==> src/rtl/alu_op_issuer.sv <==
// Initiator-side sequencer for the Total_ALU datapath: issues one operation at a time,
// waits out the ALU/divider latency and returns the sampled result(s) over a valid/ready response.
module alu_op_issuer #(
  parameter int          DIV_CYCLES = 32,
  parameter int          RES_LAT    = 2,
  parameter logic [5:0]  SIG_DIVU   = 6'd27,
  parameter logic [5:0]  SIG_MFHI   = 6'd16,
  parameter logic [5:0]  SIG_MFLO   = 6'd18,
  parameter logic [5:0]  SIG_IDLE   = 6'd0
) (
  input  logic        clk,
  input  logic        reset,
  input  logic        req_valid,
  output logic        req_ready,
  input  logic [5:0]  req_op,
  input  logic [31:0] req_a,
  input  logic [31:0] req_b,
  output logic [31:0] dataA,
  output logic [31:0] dataB,
  output logic [5:0]  signal,
  input  logic [31:0] dataOut,
  output logic        rsp_valid,
  input  logic        rsp_ready,
  output logic [31:0] rsp_lo,
  output logic [31:0] rsp_hi,
  output logic        rsp_div,
  output logic        rsp_dbz,
  output logic        busy
);

  typedef enum logic [2:0] {IDLE, EXEC, DIV, RDHI, RDLO, RESP} state_t;

  localparam int MAX_CYC = (DIV_CYCLES > RES_LAT) ? DIV_CYCLES : RES_LAT;
  localparam int CW      = $clog2(MAX_CYC) + 1;
  localparam logic [CW-1:0] DIV_LOAD = CW'(DIV_CYCLES - 1);
  localparam logic [CW-1:0] LAT_LOAD = CW'(RES_LAT - 1);

  state_t        state;
  logic [CW-1:0] cnt;
  logic          dbz;
  logic          cnt_done;

  assign cnt_done  = (cnt == '0);
  assign req_ready = (state == IDLE);
  assign busy      = (state != IDLE);

  // NOTE: every state register uses <= so all reads in this block see pre-edge values.
  always_ff @(posedge clk or negedge reset) begin
    if (!reset) begin
      state     <= IDLE;
      cnt       <= '0;
      dbz       <= 1'b0;
      dataA     <= '0;
      dataB     <= '0;
      signal    <= SIG_IDLE;
      rsp_valid <= 1'b0;
      rsp_lo    <= '0;
      rsp_hi    <= '0;
      rsp_div   <= 1'b0;
      rsp_dbz   <= 1'b0;
    end else begin
      unique case (state)
        IDLE: begin
          if (req_valid) begin
            dataA  <= req_a;
            dataB  <= req_b;
            signal <= req_op;
            dbz    <= (req_b == '0);
            if (req_op == SIG_DIVU) begin
              state <= DIV;
              cnt   <= DIV_LOAD;
            end else begin
              state <= EXEC;
              cnt   <= LAT_LOAD;
            end
          end
        end
        EXEC: begin
          if (cnt_done) begin
            rsp_lo    <= dataOut;
            rsp_hi    <= '0;
            rsp_div   <= 1'b0;
            rsp_dbz   <= 1'b0;
            rsp_valid <= 1'b1;
            signal    <= SIG_IDLE;
            state     <= RESP;
          end else begin
            cnt <= cnt - 1'b1;
          end
        end
        // Operands stay frozen through DIV/RDHI/RDLO; the divider reads them every cycle.
        DIV: begin
          if (cnt_done) begin
            signal <= SIG_MFHI;
            cnt    <= LAT_LOAD;
            state  <= RDHI;
          end else begin
            cnt <= cnt - 1'b1;
          end
        end
        RDHI: begin
          if (cnt_done) begin
            rsp_hi <= dataOut;
            signal <= SIG_MFLO;
            cnt    <= LAT_LOAD;
            state  <= RDLO;
          end else begin
            cnt <= cnt - 1'b1;
          end
        end
        RDLO: begin
          if (cnt_done) begin
            rsp_lo    <= dataOut;
            rsp_div   <= 1'b1;
            rsp_dbz   <= dbz;
            rsp_valid <= 1'b1;
            signal    <= SIG_IDLE;
            state     <= RESP;
          end else begin
            cnt <= cnt - 1'b1;
          end
        end
        RESP: begin
          if (rsp_ready) begin
            rsp_valid <= 1'b0;
            state     <= IDLE;
          end
        end
        default: state <= IDLE;
      endcase
    end
  end

endmodule

==> config.mk <==
export PLATFORM = ihp-sg13g2
export DESIGN_NAME = alu_op_issuer
export DESIGN_NICKNAME = d
export VERILOG_FILES = /design/src/rtl/alu_op_issuer.sv
export SDC_FILE = /design/constraint.sdc
export NUM_CORES = 1
export LEC_CHECK = 0
export BUFFER_PORTS_ARGS = -buffer_cell sg13g2_buf_1
export CORE_MARGIN = 20
export CORE_UTILIZATION = 53
export DETAILED_ROUTE_END_ITERATION = 16
export GPL_TIMING_DRIVEN = 0
export HOLD_SLACK_MARGIN = 0.15
export PLACE_DENSITY = 0.85
export SYNTH_ARGS = -nofsm -noshare
export SYNTH_HDL_FRONTEND = slang
export SYNTH_SLANG_ARGS = --single-unit
export TNS_END_PERCENT = 5
==> constraint.sdc <==
create_clock -name clk -period 2.71 [get_ports clk]
set_input_delay 0 -clock clk [delete_from_list [all_inputs] [get_ports clk]]
set_output_delay 0 -clock clk [all_outputs]
set_load 0.005 [all_outputs]
==> ihp-sg13g2_excerpts/config.mk <==
# Excerpt of ihp-sg13g2/config.mk
# A value set with ?= is a default, which the design's own settings replace.
export DONT_USE_CELLS += \
sg13g2_lgcp_1 \
sg13g2_sighold \
sg13g2_slgcp_1 \
sg13g2_dfrbp_2
export MIN_ROUTING_LAYER    ?= Metal2
export MAX_ROUTING_LAYER    ?= Metal5
==> ihp-sg13g2_excerpts/tech.lef <==
# Excerpt of ihp-sg13g2/lef/sg13g2_tech.lef
LAYER Metal1
  TYPE ROUTING ;
  DIRECTION HORIZONTAL ;
  PITCH 0.42 ;
  WIDTH 0.16 ;
END Metal1
LAYER Metal2
  TYPE ROUTING ;
  DIRECTION VERTICAL ;
  PITCH 0.48 ;
  WIDTH 0.20 ;
END Metal2
LAYER Metal3
  TYPE ROUTING ;
  DIRECTION HORIZONTAL ;
  PITCH 0.42 ;
  WIDTH 0.20 ;
END Metal3
LAYER Metal4
  TYPE ROUTING ;
  DIRECTION VERTICAL ;
  PITCH 0.48 ;
  WIDTH 0.20 ;
END Metal4
LAYER Metal5
  TYPE ROUTING ;
  DIRECTION HORIZONTAL ;
  PITCH 0.42 ;
  WIDTH 0.20 ;
END Metal5
# Excerpt of ihp-sg13g2/lef/sg13g2_stdcell.lef
SITE CoreSite
  CLASS CORE ;
  SIZE 0.48 BY 3.78 ;
END CoreSite
==> ihp-sg13g2_excerpts/setRC.tcl <==
# Excerpt of ihp-sg13g2/setRC.tcl
# Resistance in kohm and capacitance in pF, per um of wire. Final timing uses extracted values instead.
set_layer_rc -layer Metal2 -resistance 2.53519E-03 -capacitance 1.69121E-04
set_layer_rc -layer Metal3 -resistance 1.54329E-03 -capacitance 1.82832E-04
set_layer_rc -layer Metal4 -resistance 6.31424E-04 -capacitance 1.66454E-04
set_layer_rc -layer Metal5 -resistance 6.84051E-04 -capacitance 8.57431E-05
set_wire_rc -signal -resistance 2.07259E-03 -capacitance 1.73072E-04
set_wire_rc -clock -resistance 2.48603E-03 -capacitance 1.44812E-04
==> ihp-sg13g2_excerpts/cells.lib <==
/* Parts of the Liberty data used for synthesis and timing (excerpt, values as in the source).
   Cells: for some kinds of gate, the type with the most total area after synthesis (run 1). It also
   covers part of the worst setup path after synthesis (run 1). Some of that path's arcs have their
   delay table, with only the index points near the path's slews and loads. The other tables are
   samples, cut to their first index points. Other cells, attributes and tables are omitted. */
/* ihp-sg13g2/lib/sg13g2_stdcell_typ_1p20V_25C.lib */
library (sg13g2_stdcell_typ_1p20V_25C) {
  delay_model : table_lookup;
  capacitive_load_unit (1,pf);
  leakage_power_unit : "1pW";
  time_unit : "1ns";
  voltage_unit : "1V";
  nom_temperature : 25;
  nom_voltage : 1.2;
  operating_conditions (sg13g2_stdcell_typ_1p20V_25C) {
    process : 1;
    temperature : 25;
    voltage : 1.2;
  }
  power_lut_template (POWER_7x7ds1) {
    variable_1 : input_transition_time;
    variable_2 : total_output_net_capacitance;
  }
  lu_table_template (TIMING_DELAY_7x7ds1) {
    variable_1 : input_net_transition;
    variable_2 : total_output_net_capacitance;
  }
  power_lut_template (passive_POWER_7x1ds1) {
    variable_1 : input_transition_time;
  }
  cell (sg13g2_buf_4) {
    area : 14.5152;
    pin (X) {
      direction : "output";
      function : "A";
      timing () {
        related_pin : "A";
        timing_sense : positive_unate;
        timing_type : combinational;
        cell_fall (TIMING_DELAY_7x7ds1) {
          index_1 ("0.0186, 0.0966");
          index_2 ("0.001, 0.0936");
          values ( \
            "0.0624446, 0.126646", \
            "0.0998451, 0.165055" \
          );
        }
      }
    }
    pin (A) {
      direction : "input";
      capacitance : 0.00370215;
    }
  }
  cell (sg13g2_dfrbpq_1) {
    area : 48.9888;
    cell_leakage_power : 510.516;
    pin (Q) {
      direction : "output";
      function : "IQ";
      timing () {
        related_pin : "CLK";
        timing_sense : non_unate;
        timing_type : rising_edge;
        cell_fall (TIMING_DELAY_7x7ds1) {
          index_1 ("0.0186, 0.0966");
          index_2 ("0.001, 0.0234");
          values ( \
            "0.154285, 0.209118", \
            "0.191894, 0.246853" \
          );
        }
      }
    }
    pin (CLK) {
      direction : "input";
      capacitance : 0.00276968;
      internal_power () {
        rise_power (passive_POWER_7x1ds1) {
          index_1 ("0.0186, 0.0966, 0.174");
          values ( \
            "0.0110468, 0.0106605, 0.0106869" \
          );
        }
      }
    }
    pin (D) {
      direction : "input";
      capacitance : 0.00141962;
    }
    pin (RESET_B) {
      direction : "input";
      capacitance : 0.00508666;
    }
    ff (IQ,IQN) {
      clear : "RESET_B'";
      clocked_on : "CLK";
      next_state : "D";
    }
  }
  cell (sg13g2_mux2_1) {
    area : 18.144;
    cell_leakage_power : 246.339;
    pin (X) {
      direction : "output";
      function : "(!S*A0)+(S*A1)";
      internal_power () {
        related_pin : "S";
        rise_power (POWER_7x7ds1) {
          index_1 ("0.0186, 0.0966, 0.174");
          index_2 ("0.001, 0.0234");
          values ( \
            "0.00907677, 0.00945737", \
            "0.00898543, 0.00934673", \
            "0.00895423, 0.00924473" \
          );
        }
      }
    }
    pin (A0) {
      direction : "input";
      capacitance : 0.00278055;
    }
    pin (A1) {
      direction : "input";
      capacitance : 0.00288461;
    }
    pin (S) {
      direction : "input";
      capacitance : 0.00505031;
    }
  }
  cell (sg13g2_nand2_1) {
    area : 7.2576;
    cell_leakage_power : 81.2456;
    pin (Y) {
      direction : "output";
      function : "!(A*B)";
    }
    pin (A) {
      direction : "input";
      capacitance : 0.00288593;
    }
    pin (B) {
      direction : "input";
      capacitance : 0.00297812;
    }
  }
  cell (sg13g2_nand3_1) {
    area : 9.072;
    pin (Y) {
      direction : "output";
      function : "!(A*B*C)";
      timing () {
        related_pin : "C";
        timing_sense : negative_unate;
        timing_type : combinational;
        cell_fall (TIMING_DELAY_7x7ds1) {
          index_1 ("0.174, 0.3294");
          index_2 ("0.001, 0.0234");
          values ( \
            "0.099889, 0.250183", \
            "0.123249, 0.295429" \
          );
        }
      }
    }
    pin (A) {
      direction : "input";
      capacitance : 0.00287977;
    }
    pin (B) {
      direction : "input";
      capacitance : 0.00300949;
    }
    pin (C) {
      direction : "input";
      capacitance : 0.00297917;
    }
  }
  cell (sg13g2_or4_1) {
    area : 14.5152;
    pin (X) {
      direction : "output";
      function : "(A+B+C+D)";
      timing () {
        related_pin : "A";
        timing_sense : positive_unate;
        timing_type : combinational;
        cell_fall (TIMING_DELAY_7x7ds1) {
          index_1 ("0.0186, 0.0966, 0.174");
          index_2 ("0.001, 0.0234");
          values ( \
            "0.186325, 0.273292", \
            "0.21251, 0.299456", \
            "0.231399, 0.318971" \
          );
        }
      }
    }
    pin (A) {
      direction : "input";
      capacitance : 0.00258785;
    }
    pin (B) {
      direction : "input";
      capacitance : 0.00249715;
    }
    pin (C) {
      direction : "input";
      capacitance : 0.00246439;
    }
    pin (D) {
      direction : "input";
      capacitance : 0.00238229;
    }
  }
}
---- Word-level counts from Yosys, hierarchy flattened ----
Index checks and enable logic that the tools add are counted.
word-level totals
  flip-flop bits (word level) ............. 147
  output and inout bits ................... 139
  bits of input ports ..................... 106
  word-level logic and storage cells ...... 72
cells by class
  mux-type cells .......................... 27
  equality and inequality tests ........... 14
  reduce and logical (&&, ||, !) cells .... 19
  $add $sub $neg .......................... 1
operators by type and width
  kind                   count
  $mux W32               2
  $pmux W32 S2           1
  $mux W6                7
  $logic_not A32 Y1      1
  $pmux W6 S4            1
  $pmux W6 S3            1
  $mux W3                5
  $pmux W3 S5            1
  $ne A2 B2 Y1 const B   7
  $reduce_and A3 Y1      4
  $reduce_and A5 Y1      2
  $eq A3 B2 Y1 const B   2
  $eq A3 B3 Y1 const B   2
  $eq A6 B5 Y1 const B   1
  $logic_not A6 Y1       1
  $pmux W1 S2            3
  $reduce_bool A2 Y1     3
  $reduce_bool A3 Y1     2
  $sub A6 B1 Y6 const B  1
  $mux W5                1
  $mux W1                4
  $reduce_and A2 Y1      2
  $reduce_bool A4 Y1     1
  $reduce_or A2 Y1       2
  4 further kinds        4

---- Logic depth before layout (Yosys ltp) ----
Gate-level depths: netlist (run 1).
  depth in word-level cells ............... 4
  depth in mapped cells ................... 9
  mapped depth without buffers ............ 5

---- Least setup slack after synthesis (run 1) ----
No wires, ideal clock.
  kind .................................... reg2reg
  start ................................... reg cnt[0]
  end ..................................... reg rsp_hi[10]
  data required time ...................... 2.583 ns
  setup slack ............................. 1.500 ns
  library setup time ...................... 0.127 ns
  path buffers ............................ 4
  arrival time ............................ 1.083 ns
  clock period less this slack ............ 1.210 ns
  stages on the path, launching flop included .. 9
  path through ............................ dfrbpq_1 -> buf_8 -> or4_1 -> nor3_2 -> nand3_1 -> buf_4 -> buf_16 -> buf_16 -> o21ai_1
between the ends
  cells in the longest elaborated chain, start to end .. 3
  elaborated cells between the ends (all ways) .. 4
  classes of those cells .................. 2 x eq/ne; 2 x reduce/logical
RTL lines
  item                             line  RTL
  from (decl)                      39    logic [CW-1:0] cnt;
  from (signal assigned)           88    cnt <= cnt - 1'b1;
  from (signal assigned)           98    cnt <= cnt - 1'b1;
  from (signal assigned)           108   cnt <= cnt - 1'b1;
  $logic_not A6 Y1 (*)             43    assign cnt_done = (cnt == '0);
  $ne A2 B2 Y1 (no line)           n/a
  $reduce_and A3 Y1 (no line) (*)  n/a
  to (signal assigned)             103   rsp_hi <= dataOut;
  to (decl)                        25    output logic [31:0] rsp_hi,
Every way passes the cells marked *; elsewhere a longest branch is shown, timed or not.
A chain may end at the register's enable or synchronous reset.

---- Worst setup path after layout (run 1) ----
  start ................................... reg cnt[0]
  end ..................................... reg rsp_hi[8]
Same word-level chain as after synthesis.

---- Cells and area after synthesis (run 1), for the excerpt's cell types ----
cells by type
  cell type         count  total area (um^2)
  dfrbpq_1          147    7201.4
  mux2_1            93     1687.4
  nand2_1           76     551.6
  buf_4             7      101.6
  nand3_1           4      36.3
  or4_1             1      14.5
  other types (26)  177    1966.7
  all cells         505    11559.4

---- Slew, load and delay along the worst setup path after synthesis (run 1) ----
No wires, ideal clock.
start of the path
  kind .................................... reg2reg
  clock arrival at the launching flip-flop .. 0.0000 ns
arcs
  cell type  pins      transitions   input slew (ns)  load (pF)  cell delay (ns)
  dfrbpq_1   CLK -> Q  rise -> fall  0.0000           0.0084     0.1635
  buf_8      A -> X    fall -> fall  0.0358           0.0204     0.0781
  or4_1      A -> X    fall -> fall  0.0238           0.0086     0.2174
  nor3_2     C -> Y    fall -> rise  0.0598           0.0252     0.1697
  nand3_1    C -> Y    rise -> fall  0.1936           0.0036     0.1202
  buf_4      A -> X    fall -> fall  0.0684           0.0203     0.0998
  buf_16     A -> X    fall -> fall  0.0320           0.0981     0.0868
  buf_16     A -> X    fall -> fall  0.0345           0.0328     0.0763
  o21ai_1    A1 -> Y   fall -> rise  0.0226           0.0014     0.0712
end of the path
  arrival time ............................ 1.0831 ns
  data required time ...................... 2.5826 ns
  setup slack ............................. 1.4995 ns

==> results.txt, run 1 <==
* Status: complete, but fails checks
- The final reports fail on max-fanout violations.
- For the final database, setup skew stands at 0.006032 ns.
- Clock-pin slew was measured on the worst setup and hold paths at 0.03 ns.
* Worst reg2reg startpoint: cnt[0]
- No sink is reached through more buffers than the 3 on the longest clock path.
* CTS sink cnt: 147
- Netlist area before placement: 0.01156 mm2
* Dpl ws: just over 0.7 ns
- The final hold violation count came to 0.
- Core area: around 0.021 mm2
- Buffers added to address setup during post-CTS repair amount to 0.
- Total power for the finished layout comes to 10010 uW.
- Relative to the synthesized area, the layout overhead comes to 47.81%.
- Count of antenna diodes in the layout: 0
* Crit path max fanout: 8
- Die Wd: 187.7 um
- Most Used Layer, Global Route: Metal2
* Setup Viol. Count Final: 0
- Number of standard cells after synthesis: 505
- In this run the core area contains 38 standard-cell rows.
- Largest net degree at the start of global routing: 17
- The floorplan step set the die height to 187.7 um.
- The worst setup path is launched from a flop.
- Data on the critical path arrives at its endpoint at roughly 2.3 ns.
- Of the post-synthesis cell area, the dominant cell type holds 0.6230.
- The final route contains just over 6000 vias.
* Most used standard cells in the synthesized netlist: sg13g2_dfrbpq_1 (147), sg13g2_mux2_1 (93), sg13g2_nand2_1 (76), sg13g2_o21ai_1 (54), sg13g2_nor2_1 (14)
- Number of CTS-inserted buffers: between 40 and 50
- Maximum clock frequency: 0.4861 GHz
- The cell sitting at the root of the clock tree is a sg13g2_buf_8.
* Net count after synthesis: 611
* Average wire per standard cell: 36.88 um
- At the worst endpoint, the required time is 2.93 ns.
- The synthesized design contains 147 register bits.
- Fraction of the yosys area taken by sequential cells: 0.6230
- For this design the static power due to leakage is 0.4473 uW.
- Number of maximum-capacitance constraint violations: 0
- CP cell instances: buf_8 -> or4_1 -> nor3_2 -> nand3_1 -> buf_4 -> buf_16 -> buf_1 -> buf_16 -> buf_1 -> o21ai_1
- PortBufs: 244
- Total global routing overflow: 0
- Detailed placement finished with a half-perimeter wire length of 22450 um.
- Number of remaining DRC errors: 0
* Final core utilization: 0.8072
- Library cells used by synthesis: 32
* Htree depth: 5
* GRT Overall Usage: 0.1335
- Max-fanout violation count: 1
* CTS tree: built
* Global routing usage on Metal3: 0.1944
* Starting density of the core: 0.5461
* Prevailing post-synth register cell: sg13g2_dfrbpq_1
* Most common cell in the netlist: sg13g2_dfrbpq_1
* Final Worst Setup Slack: 0.6529 ns
* Crit path largest cell delay: 0.31 ns
- Vias in the first global route: 6374
- Router iterations before antenna repair: 4
- Critical Path End Type: flop
- Measured against its own limit, the worst slew margin works out to 0.8098.
* Final critical delay including setup and external delays: 2.057 ns
- The number of antenna violations at the first check in global routing came to 0.
- Mean cell area of the mapped netlist: roughly 23 um2
- Power density cells: approximately 600 mW/mm2
* Global-route wire length before repair: 52550 um
* Master of the slowest instance on the critical path: sg13g2_buf_1
- Peak VDD IR: 9.827 mV
- Detailed-route wire length: 35920 um
- In the global route stage, Metal2 resource usage came out at 0.3479.
* Vias/cell: between 6 and 7
- Io pins: approximately 250
* Total number of tap cells: 0
- The worst setup path is of the reg2reg kind.
* Unrepaired setup endpoints after global routing: false
- In the finished design, the share of the clock period the worst path needs comes to 0.7591.
- The max-slew violation total from the final report is 0.
* Fraction of layout cells with a size suffix above 1: 0.08624
- Resized cells post-CTS: 0
* Number of nets with antenna violations after routing: 0
- Most area-hungry cell type in the Yosys netlist: sg13g2_dfrbpq_1
- CP Buf/Inv Count: 6
* Slew @ Worst Pin: 0.4770 ns
* Sequential standard cell area: ~0.0072 mm2
- The most critical setup path has its startpoint at cnt[0].
- Summing all multi-input logic gate instances after layout gives about 0.0037 mm2.
- Synth Warn #: 1
- The net count of the finished layout is ~1100.
- Clock latency at the later pin of the worst-skew pair: 0.37 ns
- Tightest hold margin: 0.1648 ns
- Worst min-delay path class: in2async
* Total Die Area: 0.03523 mm2
- In the post-synthesis netlist, the biggest area contributors are sg13g2_dfrbpq_1 (62%), sg13g2_mux2_1 (15%), sg13g2_nand2_1 (4.8%).
* Metal4 global-route usage: 0.01084
* Filler cell count in the final layout: 653
- Routability-driven placement finished with a final weighted congestion of 0.6316.
- Among cell families on the critical path, the largest total delay comes from buffers and inverters.
* Initial detailed-routing violation count: 510
-- layout make-up --
class / instances / area share
inverters: 11 / 0.003504
repair buffers: 407 / 0.2313
plain buffers: 34 / 0.03653
flip-flops and latches: 147 / 0.4215
clock buffers: 49 / 0.08803
multi-input cells: 313 / 0.2150
clock inverters: 13 / 0.004141
-- cells in the final DEF (no fill, tap or decap), drive strengths merged --
master	instances
buf	380
dfrbpq	147
dlygate4sd3	110
mux2	98
nand2	77
o21ai	54
inv	24
nor2	14
a21oi	12
nor3	11
nor4	10
nand2b	6
nor2b	6
nand3	4
a22oi	4
and2	3
nand4	3
a221oi	2
and4	2
a21o	2
or2	1
xor2	1
or4	1
nand3b	1
xnor2	1
-- tightest hold or removal path, stage by stage --
cell and delay [ns]:
sg13g2_buf_1 0.06, sg13g2_buf_1 0.17, sg13g2_buf_1 0.17
-- cells by family after synthesis --
logic type      count (synthesis)  synth area share
compound gates                 74           0.06026
xor+xnor                        2          0.002511
buf+inv                        45           0.05918
flops                         147            0.6230
mux                            98            0.1546
simple gates                  139            0.1005
-- routing by layer --
metal | wire length, um | vias to the layer above
Metal5 | 44 | -
Metal2 | 18410 | 3027
Metal4 | 2464 | 10
Metal1 | - | 2798
Metal3 | 15010 | 378
-- flip-flops by register name (all words and copies together) (netlist names) --
| signal | count |
|---|---|
| dataA | 32 |
| dataB | 32 |
| rsp_hi | 32 |
| rsp_lo | 32 |
| cnt | 6 |
| signal | 6 |
| state | 3 |
| dbz | 1 |
| rsp_dbz | 1 |
| rsp_div | 1 |
| rsp_valid | 1 |
-- path summary, 6_finish.rpt --
kind | cells past startpoint | endpoint | slack (ns)
max | 10 | rsp_hi[8] | 0.65
min | 3 | rsp_lo[26] | 0.16
max reg2reg | 10 | rsp_hi[8] | 0.65
min reg2reg | 2 | rsp_hi[9] | 0.28
max in group asynchronous | 6 | dataA[31] | 1.82
min in group clk | 4 | rsp_hi[16] | 0.19
-- report_power, final --
part / switching, uW / internal [uW] / total [uW]
Clock: 840 / 1760 / 2600
Combinational: 1230 / 1370 / 2600
Sequential: 432 / 4380 / 4810
Total: 2500 / 7510 / 10000
-- per-stage QoR --
step	cell area (um2)	TNS [ns]	instances
6_report	17090	0	974
2_1_floorplan	11560	0	505
5_1_grt	17090	0	974
4_1_cts	17080	0	973
3_5_place_dp	13710	0	801
3_3_place_gp	13330	-111.61	749
-- repair_timing --
| action | CTS | global route |
|---|---|---|
| hold buffers | 110 | 0 |
| endpoints found under the setup margin | 0 | 0 |
| hold endpoints to repair | 144 | 0 |
Power figures use the tool's default switching activity.
==> run 2, diff against run 1 <==
--- a/config.mk
+++ b/config.mk
@@ -7,11 +7,11 @@
 export LEC_CHECK = 0
 export BUFFER_PORTS_ARGS = -buffer_cell sg13g2_buf_1
 export CORE_MARGIN = 20
-export CORE_UTILIZATION = 53
+export CORE_UTILIZATION = 46
 export DETAILED_ROUTE_END_ITERATION = 16
 export GPL_TIMING_DRIVEN = 0
 export HOLD_SLACK_MARGIN = 0.15
-export PLACE_DENSITY = 0.85
+export PLACE_DENSITY = 0.78
 export SYNTH_ARGS = -nofsm -noshare
 export SYNTH_HDL_FRONTEND = slang
 export SYNTH_SLANG_ARGS = --single-unit
==> constraint.sdc (replaced) <==
create_clock -name clk -period 1.75 [get_ports clk]
set_input_delay 0 -clock clk [delete_from_list [all_inputs] [get_ports clk]]
set_output_delay 0 -clock clk [all_outputs]
set_load 0.005 [all_outputs]
==> results.txt, run 2 (same netlist as run 1, synthesis figures left out) <==
* Worst-path clk slew: 0.03 ns (about the same)
* Setup slack of the most critical reg-to-reg path: 0.05 ns (-0.60 ns)
- The pin count of the biggest net entering global routing came to 17 (unchanged).
- Required time at the worst-slack endpoint: 1.99 ns (-0.94 ns)
- The detail-routed via count per cell came to 6.080 (-4.7%).
- Final std cell area, no fill: 0.01711 mm2 (+0.12%)
* Area growth from synthesis to layout: 47.98%
- STA classifies the critical path startpoint as a flop.
* Fin. max-slew vios: 0 (unchanged)
- Vias in the first global route: 6053 (-5.0%)
- Master of the slowest instance on the critical path: sg13g2_dlygate4sd3_1
* Number of CTS-inserted buffers: 49 (unchanged)
- The cell sitting at the root of the clock tree is a sg13g2_buf_8.
- Launch point of the worst hold path: req_a[21]
- Row Count: 41 (+7.9%)
- Io pins: 245 (unchanged)
* CTS tree: built
- Dpl ws: -0.2855 ns (-1.012 ns)
* Critical path class: reg2reg
* Total global routing overflow: 0 (unchanged)
* Number of nets in the finished design: 1069 (unchanged)
* Htree depth: 5 (unchanged)
- The number of buffers on the longest clock path was 3 (unchanged).
- Total Die Area: 0.03941 mm2 (+12%)
* RePlAce Congestion: 0.6373 (+0.90%)
- Failing checks: max-fanout violations
- The clock insertion delay at the later pin of the skew report is 0.37 ns (about the same).
- Final core utilization: 0.6989 (-0.1083)
* Max-fanout violation count: 1 (unchanged)
* Slew @ Worst Pin: 0.3126 ns (-0.1643 ns)
* Die Wd: 198.5 um (+5.8%)
* Peak VDD IR: 41.14 mV (+320%)
- The via count of the routed design was 5922 (-4.7%).
- Final critical delay including setup and external delays: 1.696 ns (-0.3608 ns)
- The final worst slack is 0.05367 ns (-0.5992 ns).
- Worst min-delay path class: in2reg
- Status: complete, but fails checks
* Global-route wire length before repair: 49770 um (-5.3%)
- The floorplan die height is 198.5 um (+5.8%).
- CP cell instances: buf_8 -> or4_1 -> nor3_2 -> buf_4 -> mux2_2 -> a21o_1 -> o21ai_1 -> dlygate4sd3_1
- The final setup violation count came to 0 (unchanged).
- The share of layout cells above drive strength 1 was 0.09240 (+0.006160).
- The total wirelength of the detailed-routed design came to 34590 um (-3.7%).
* Number of maximum-capacitance constraint violations: 0 (unchanged)
- The number of antenna cells inserted came to 0 (unchanged).
* Commonest non-fill, non-tap cell in the layout: sg13g2_buf_1
- The delay of the slowest critical-path stage came to 0.39 ns (+0.08 ns).
- Maximum clock frequency: 0.5895 GHz (+21%)
- The power per cell area was 894.9 mW/mm2 (+53%).
- Arrival time at the worst endpoint: 1.94 ns (-0.34 ns)
* Launching instance or port of the critical path: cnt[0]
* Average wire per standard cell: 35.51 um (-3.7%)
- The total global-route track usage was 0.1158 (-0.01769).
- Initial detailed-routing violation count: 440 (-14%)
- Setup repair after global routing could not meet its margin everywhere.
- Number of nets with antenna violations after routing: 0 (unchanged)
- Crit path max fanout: 7 (-1)
* Detailed placement HPWL: 22190 um (-1.1%)
- Most frequent cells in the layout: sg13g2_buf_1 (300), sg13g2_dfrbpq_1 (147), sg13g2_dlygate4sd3_1 (109)
- The remaining max-slew budget at the tightest pin is 0.8753 (+0.06554).
- CP Buf/Inv Count: 3 (-3)
- The leakage component of the power came to 0.6386 uW (+43%).
* Starting density of the core: 0.4723 (-0.07381)
- The remaining routing DRC violations was 0 (unchanged).
- Worst-case clock skew: 0.01114 ns (+0.005105 ns)
- Worst reg2reg startpoint: cnt[0]
* CTS sink cnt: 147 (unchanged)
- Final clock period utilization by the worst path: 0.9693 (+0.2103)
- Placed inst area: 0.01372 mm2 (about the same)
* Critical Path End Type: flop
- Number of antenna violations at the first check in global routing: 0 (unchanged)
- Crit-path leading delay family: buffers and inverters
- The number of search-and-repair iterations in the first detailed-routing pass came to 4 (unchanged).
* PortBufs: 244 (unchanged)
- Core area: 0.02447 mm2 (+16%)
- Total number of tap cells: 0 (unchanged)
- The final hold violation count is 0 (unchanged).
run 2: per-stage QoR:
stage | power (uW) | std cells | setup TNS (ns) | hold slack (ns)
floorplan | 9272 | 505 | 0 | 0.09557
CTS | 15080 | 974 | 0 | 0.1584
finish | 15310 | 974 | 0 | 0.1835
detailed placement | 10970 | 802 | -8.316 | 0.1856
global placement | 10780 | 749 | -271.50 | 0.1716
global route | 15900 | 974 | -0.01976 | 0.1680
run 2: area by class of cell:
cell class,count,area (um2)
inverters,11,59.88
clock inverters,13,70.76
fillers,981,7368
clock buffers,49,1504
flip-flops and latches,147,7201
multi-input cells,313,3678
repair buffers,407,3968
plain buffers,34,624.2
run 2: worst register-to-register path, stage by stage, from the launching register on:
cell	delay, ns
sg13g2_dfrbpq_1	0.18
sg13g2_buf_8	0.08
sg13g2_or4_1	0.24
sg13g2_nor3_2	0.15
sg13g2_buf_4	0.16
sg13g2_mux2_2	0.14
sg13g2_a21o_1	0.16
sg13g2_o21ai_1	0.08
sg13g2_dlygate4sd3_1	0.39
run 2: layer usage:
layer / global-route usage / routed length [um] / up-vias
Metal1: - / - / 2798
Metal2: 0.2975 / 18050 / 2855
Metal3: 0.1719 / 14480 / 260
Metal4: 0.009554 / 1980 / 9
Metal5: 0 / 77 / -
run 2: power by group:
group,internal (uW),switching (uW)
logic,2100,1830
registers,6780,613
clock network,2730,1250
total,11600,3690
run 2: path summary, 6_finish.rpt:
path                         endpoint  cells past startpoint
max reg2reg                 signal[2]                      8
max in group asynchronous    dataB[8]                      6
min                         dataA[21]                      3
min in group asynchronous    state[0]                      3
min reg2reg                rsp_hi[28]                      2
max                         signal[2]                      8
run 2: what timing repair did:
| item | CTS | global route |
|---|---|---|
| gates resized for setup | 3 | 6 |
| endpoints found under the hold margin | 150 | 0 |
| pin swaps | 1 | 0 |
| hold buffers | 109 | 0 |
| setup buffers | 1 | 0 |
| setup endpoints to repair | 38 | 38 |
==> run 3, diff against run 2 <==
--- a/config.mk
+++ b/config.mk
@@ -6,12 +6,14 @@
 export NUM_CORES = 1
 export LEC_CHECK = 0
 export BUFFER_PORTS_ARGS = -buffer_cell sg13g2_buf_1
+export CORE_ASPECT_RATIO = 1.1
 export CORE_MARGIN = 20
 export CORE_UTILIZATION = 46
 export DETAILED_ROUTE_END_ITERATION = 16
 export GPL_TIMING_DRIVEN = 0
 export HOLD_SLACK_MARGIN = 0.15
-export PLACE_DENSITY = 0.78
+export PLACE_DENSITY = 0.81
+export SLEW_MARGIN = 30
 export SYNTH_ARGS = -nofsm -noshare
 export SYNTH_HDL_FRONTEND = slang
 export SYNTH_SLANG_ARGS = --single-unit
==> results.txt, run 3 (same netlist as run 1, synthesis figures left out) <==
- The count of input and output buffers was 244 (unchanged).
* Setup Viol. Count Final: 0 (unchanged)
- The share of the cycle needed by the critical path after routing came to 0.9571 (-0.01226).
- Total global routing overflow: 0 (unchanged)
* Slew @ Worst Pin: 0.3121 ns (-0.0005360 ns)
- The number of buffers created by CTS was 49 (unchanged).
- The top-level port count is 245 (unchanged).
- Arrival time at the worst endpoint: 1.92 ns (-0.02 ns)
- Fraction of layout cells with a size suffix above 1: 0.09026 (-0.002146)
- The area growth from synthesis to final layout was 48.05% (about the same).
* Largest net degree at the start of global routing: 17 (unchanged)
- STA classifies the critical path startpoint as a flop.
- Router iterations before antenna repair: 4 (unchanged)
* Critical path class: reg2reg
* Sum of internal, switching and leakage power: 15100 uW (-1.4%)
- GRT Overall Usage: 0.1062 (-0.009619)
- Final Worst Setup Slack: 0.07512 ns (+0.02145 ns)
- In this run the critical register-to-register path is launched from cnt[0].
* R2R cell count: 8 (unchanged)
- Commonest non-fill, non-tap cell in the layout: sg13g2_buf_1
* Starting density of the core: 0.4719 (about the same)
* Leakage power: 0.6423 uW (+0.58%)
* Clock latency at the later pin of the worst-skew pair: 0.37 ns (about the same)
- The worst slack on hold paths came to 0.1868 ns (+0.003353 ns).
- The number of buffers on the longest clock path was 3 (unchanged).
- Number of nets with antenna violations after routing: 0 (unchanged)
* Count of antenna diodes in the layout: 0 (unchanged)
- The number of violations of the max-capacitance limit was 0 (unchanged).
* Overall via count from detail_route: 5658 (-4.5%)
* RePlAce Congestion: 0.6212 (-2.5%)
- The number of antenna violations at the first check in global routing came to 0 (unchanged).
- The total wirelength of the detailed-routed design came to 31380 um (-9.3%).
- The number of cell rows was 43 (+4.9%).
- Vias in the first global route: 6029 (-0.40%)
- The worst setup slack for register-to-register paths was 0.08 ns (+0.02 ns).
- The clock tree skew after final layout came to 0.007779 ns (-0.003359 ns).
* Total number of tap cells: 0 (unchanged)
- The shortest clock period the worst path allows after layout was 1.675 ns (-0.02145 ns).
* Worst-path clk slew: 0.03 ns (about the same)
* CTS sink cnt: 147 (unchanged)
- Max-fanout violation count: 1 (unchanged)
- In this run the worst setup path terminates at signal[0].
* Core area: 0.02450 mm2 (about the same)
* Failing checks: max-fanout violations
- TritonCTS built the clock tree.
- RR Endpoint: signal[0]
* Initial detailed-routing violation count: 266 (-40%)
- The critical path starts at cnt[0].
- The worst supply voltage drop on vdd was 15.41 mV (-63%).
* Vias/cell: 5.803 (-4.6%)
- Headroom to the max-slew limit: 0.8755 (about the same)
- In the layout the commonest cells are sg13g2_buf_1 (302), sg13g2_dfrbpq_1 (147), sg13g2_dlygate4sd3_1 (109).
- STA classifies the critical path endpoint as a flop.
- Fin. max-slew vios: 0 (unchanged)
- The overall die width is 191.1 um (-3.7%).
- The remaining routing DRC violations is 0 (unchanged).
- Clock tree root buffer cell: sg13g2_buf_8
- The final hold violation count came to 0 (unchanged).
* Unrepaired setup endpoints after global routing: false
* Crit path max fanout: 7 (unchanged)
- The final routed wire length divided by cell count came to 32.18 um (-9.4%).
- The HPWL after detailed placement is 21090 um (-5.0%).
- The setup slack after placement is -0.1986 ns (+0.08685 ns).
* Number of nets in the finished design: 1070 (+0.094%)
* Required time at the worst-slack endpoint: 2.00 ns (about the same)
- Worst min-delay path class: in2reg
- Vertical die dimension: 206.3 um (+3.9%)
- Maximum clock frequency: 0.5971 GHz (+1.3%)
- The number of levels the H-tree was split into came to 5 (unchanged).
- The global-route wire length before repair came to 46380 um (-6.8%).
- Status: complete, but fails checks
* Power density cells: 882.1 mW/mm2 (-1.4%)
* Total Die Area: 0.03943 mm2 (about the same)
==> run 3: cell count changes in the layout (fill, tap and decap cells not counted), sizes merged <==
| cell | delta |
|---|---|
| buf | +1 |
==> run 3: power by group <==
| part | internal (uW) | switching [uW] |
|---|---|---|
| Sequential | 6780 | 566 |
| Clock | 2730 | 1200 |
| Combinational | 2100 | 1710 |
| Total | 11600 | 3480 |
==> run 3: metal layers <==
layer   wire [um]  global-route usage  vias to the layer above
Metal1          -                   -                     2804
Metal2      16430              0.2710                     2694
Metal3      13930              0.1641                      155
Metal4        998            0.002288                        5
Metal5         13                   0                        -
==> run 3: layout make-up <==
class / instances / area, um2
multi-input cells: 313 / 3674
flip-flops and latches: 147 / 7201
clock inverters: 13 / 70.76
clock buffers: 49 / 1504
fillers: 974 / 7385
repair buffers: 408 / 3979
inverters: 11 / 59.88
plain buffers: 34 / 624.2
==> run 3: through the flow <==
step | instances | util | setup TNS, ns | cell area, um2
floorplan | 505 | - | 0 | 11560
global placement | 749 | 0.5441 | -269.48 | 13330
detailed placement | 803 | 0.5601 | -5.355 | 13720
CTS | 975 | 0.6976 | 0 | 17090
global route | 975 | 0.6986 | 0 | 17110
finish | 975 | 0.6986 | 0 | 17110
==> run 3: worst min-delay path by stage <==
stage	startpoint	slack, ns	depth (start not counted)	to
6_report	req_op[5]	0.19	4	signal[5]
5_1_grt	req_a[22]	0.17	3	dataA[22]
4_1_cts	req_a[2]	0.16	3	dataA[2]
3_5_place_dp	req_op[2]	0.17	3	signal[2]
3_3_place_gp	req_op[2]	0.17	3	signal[2]
2_1_floorplan	reset	0.1	0	cnt[0]
==> run 3: timing repair <==
item | 4_1_cts | 5_1_grt
setup buffers | 1 | 0
hold buffers | 109 | 0
resized for setup | 3 | 5
endpoints found under the setup margin | 37 | 15
pin swaps | 1 | 0
endpoints found under the hold margin | 147 | 0
==> run 3: worst max-delay path: stages (launching register included) <==
cell and delay, ns:
sg13g2_dfrbpq_1 0.18, sg13g2_buf_8 0.08, sg13g2_or4_1 0.24, sg13g2_nor3_2 0.14
sg13g2_buf_4 0.15, sg13g2_mux2_2 0.13, sg13g2_a21o_1 0.17, sg13g2_o21ai_1 0.08
sg13g2_dlygate4sd3_1 0.38
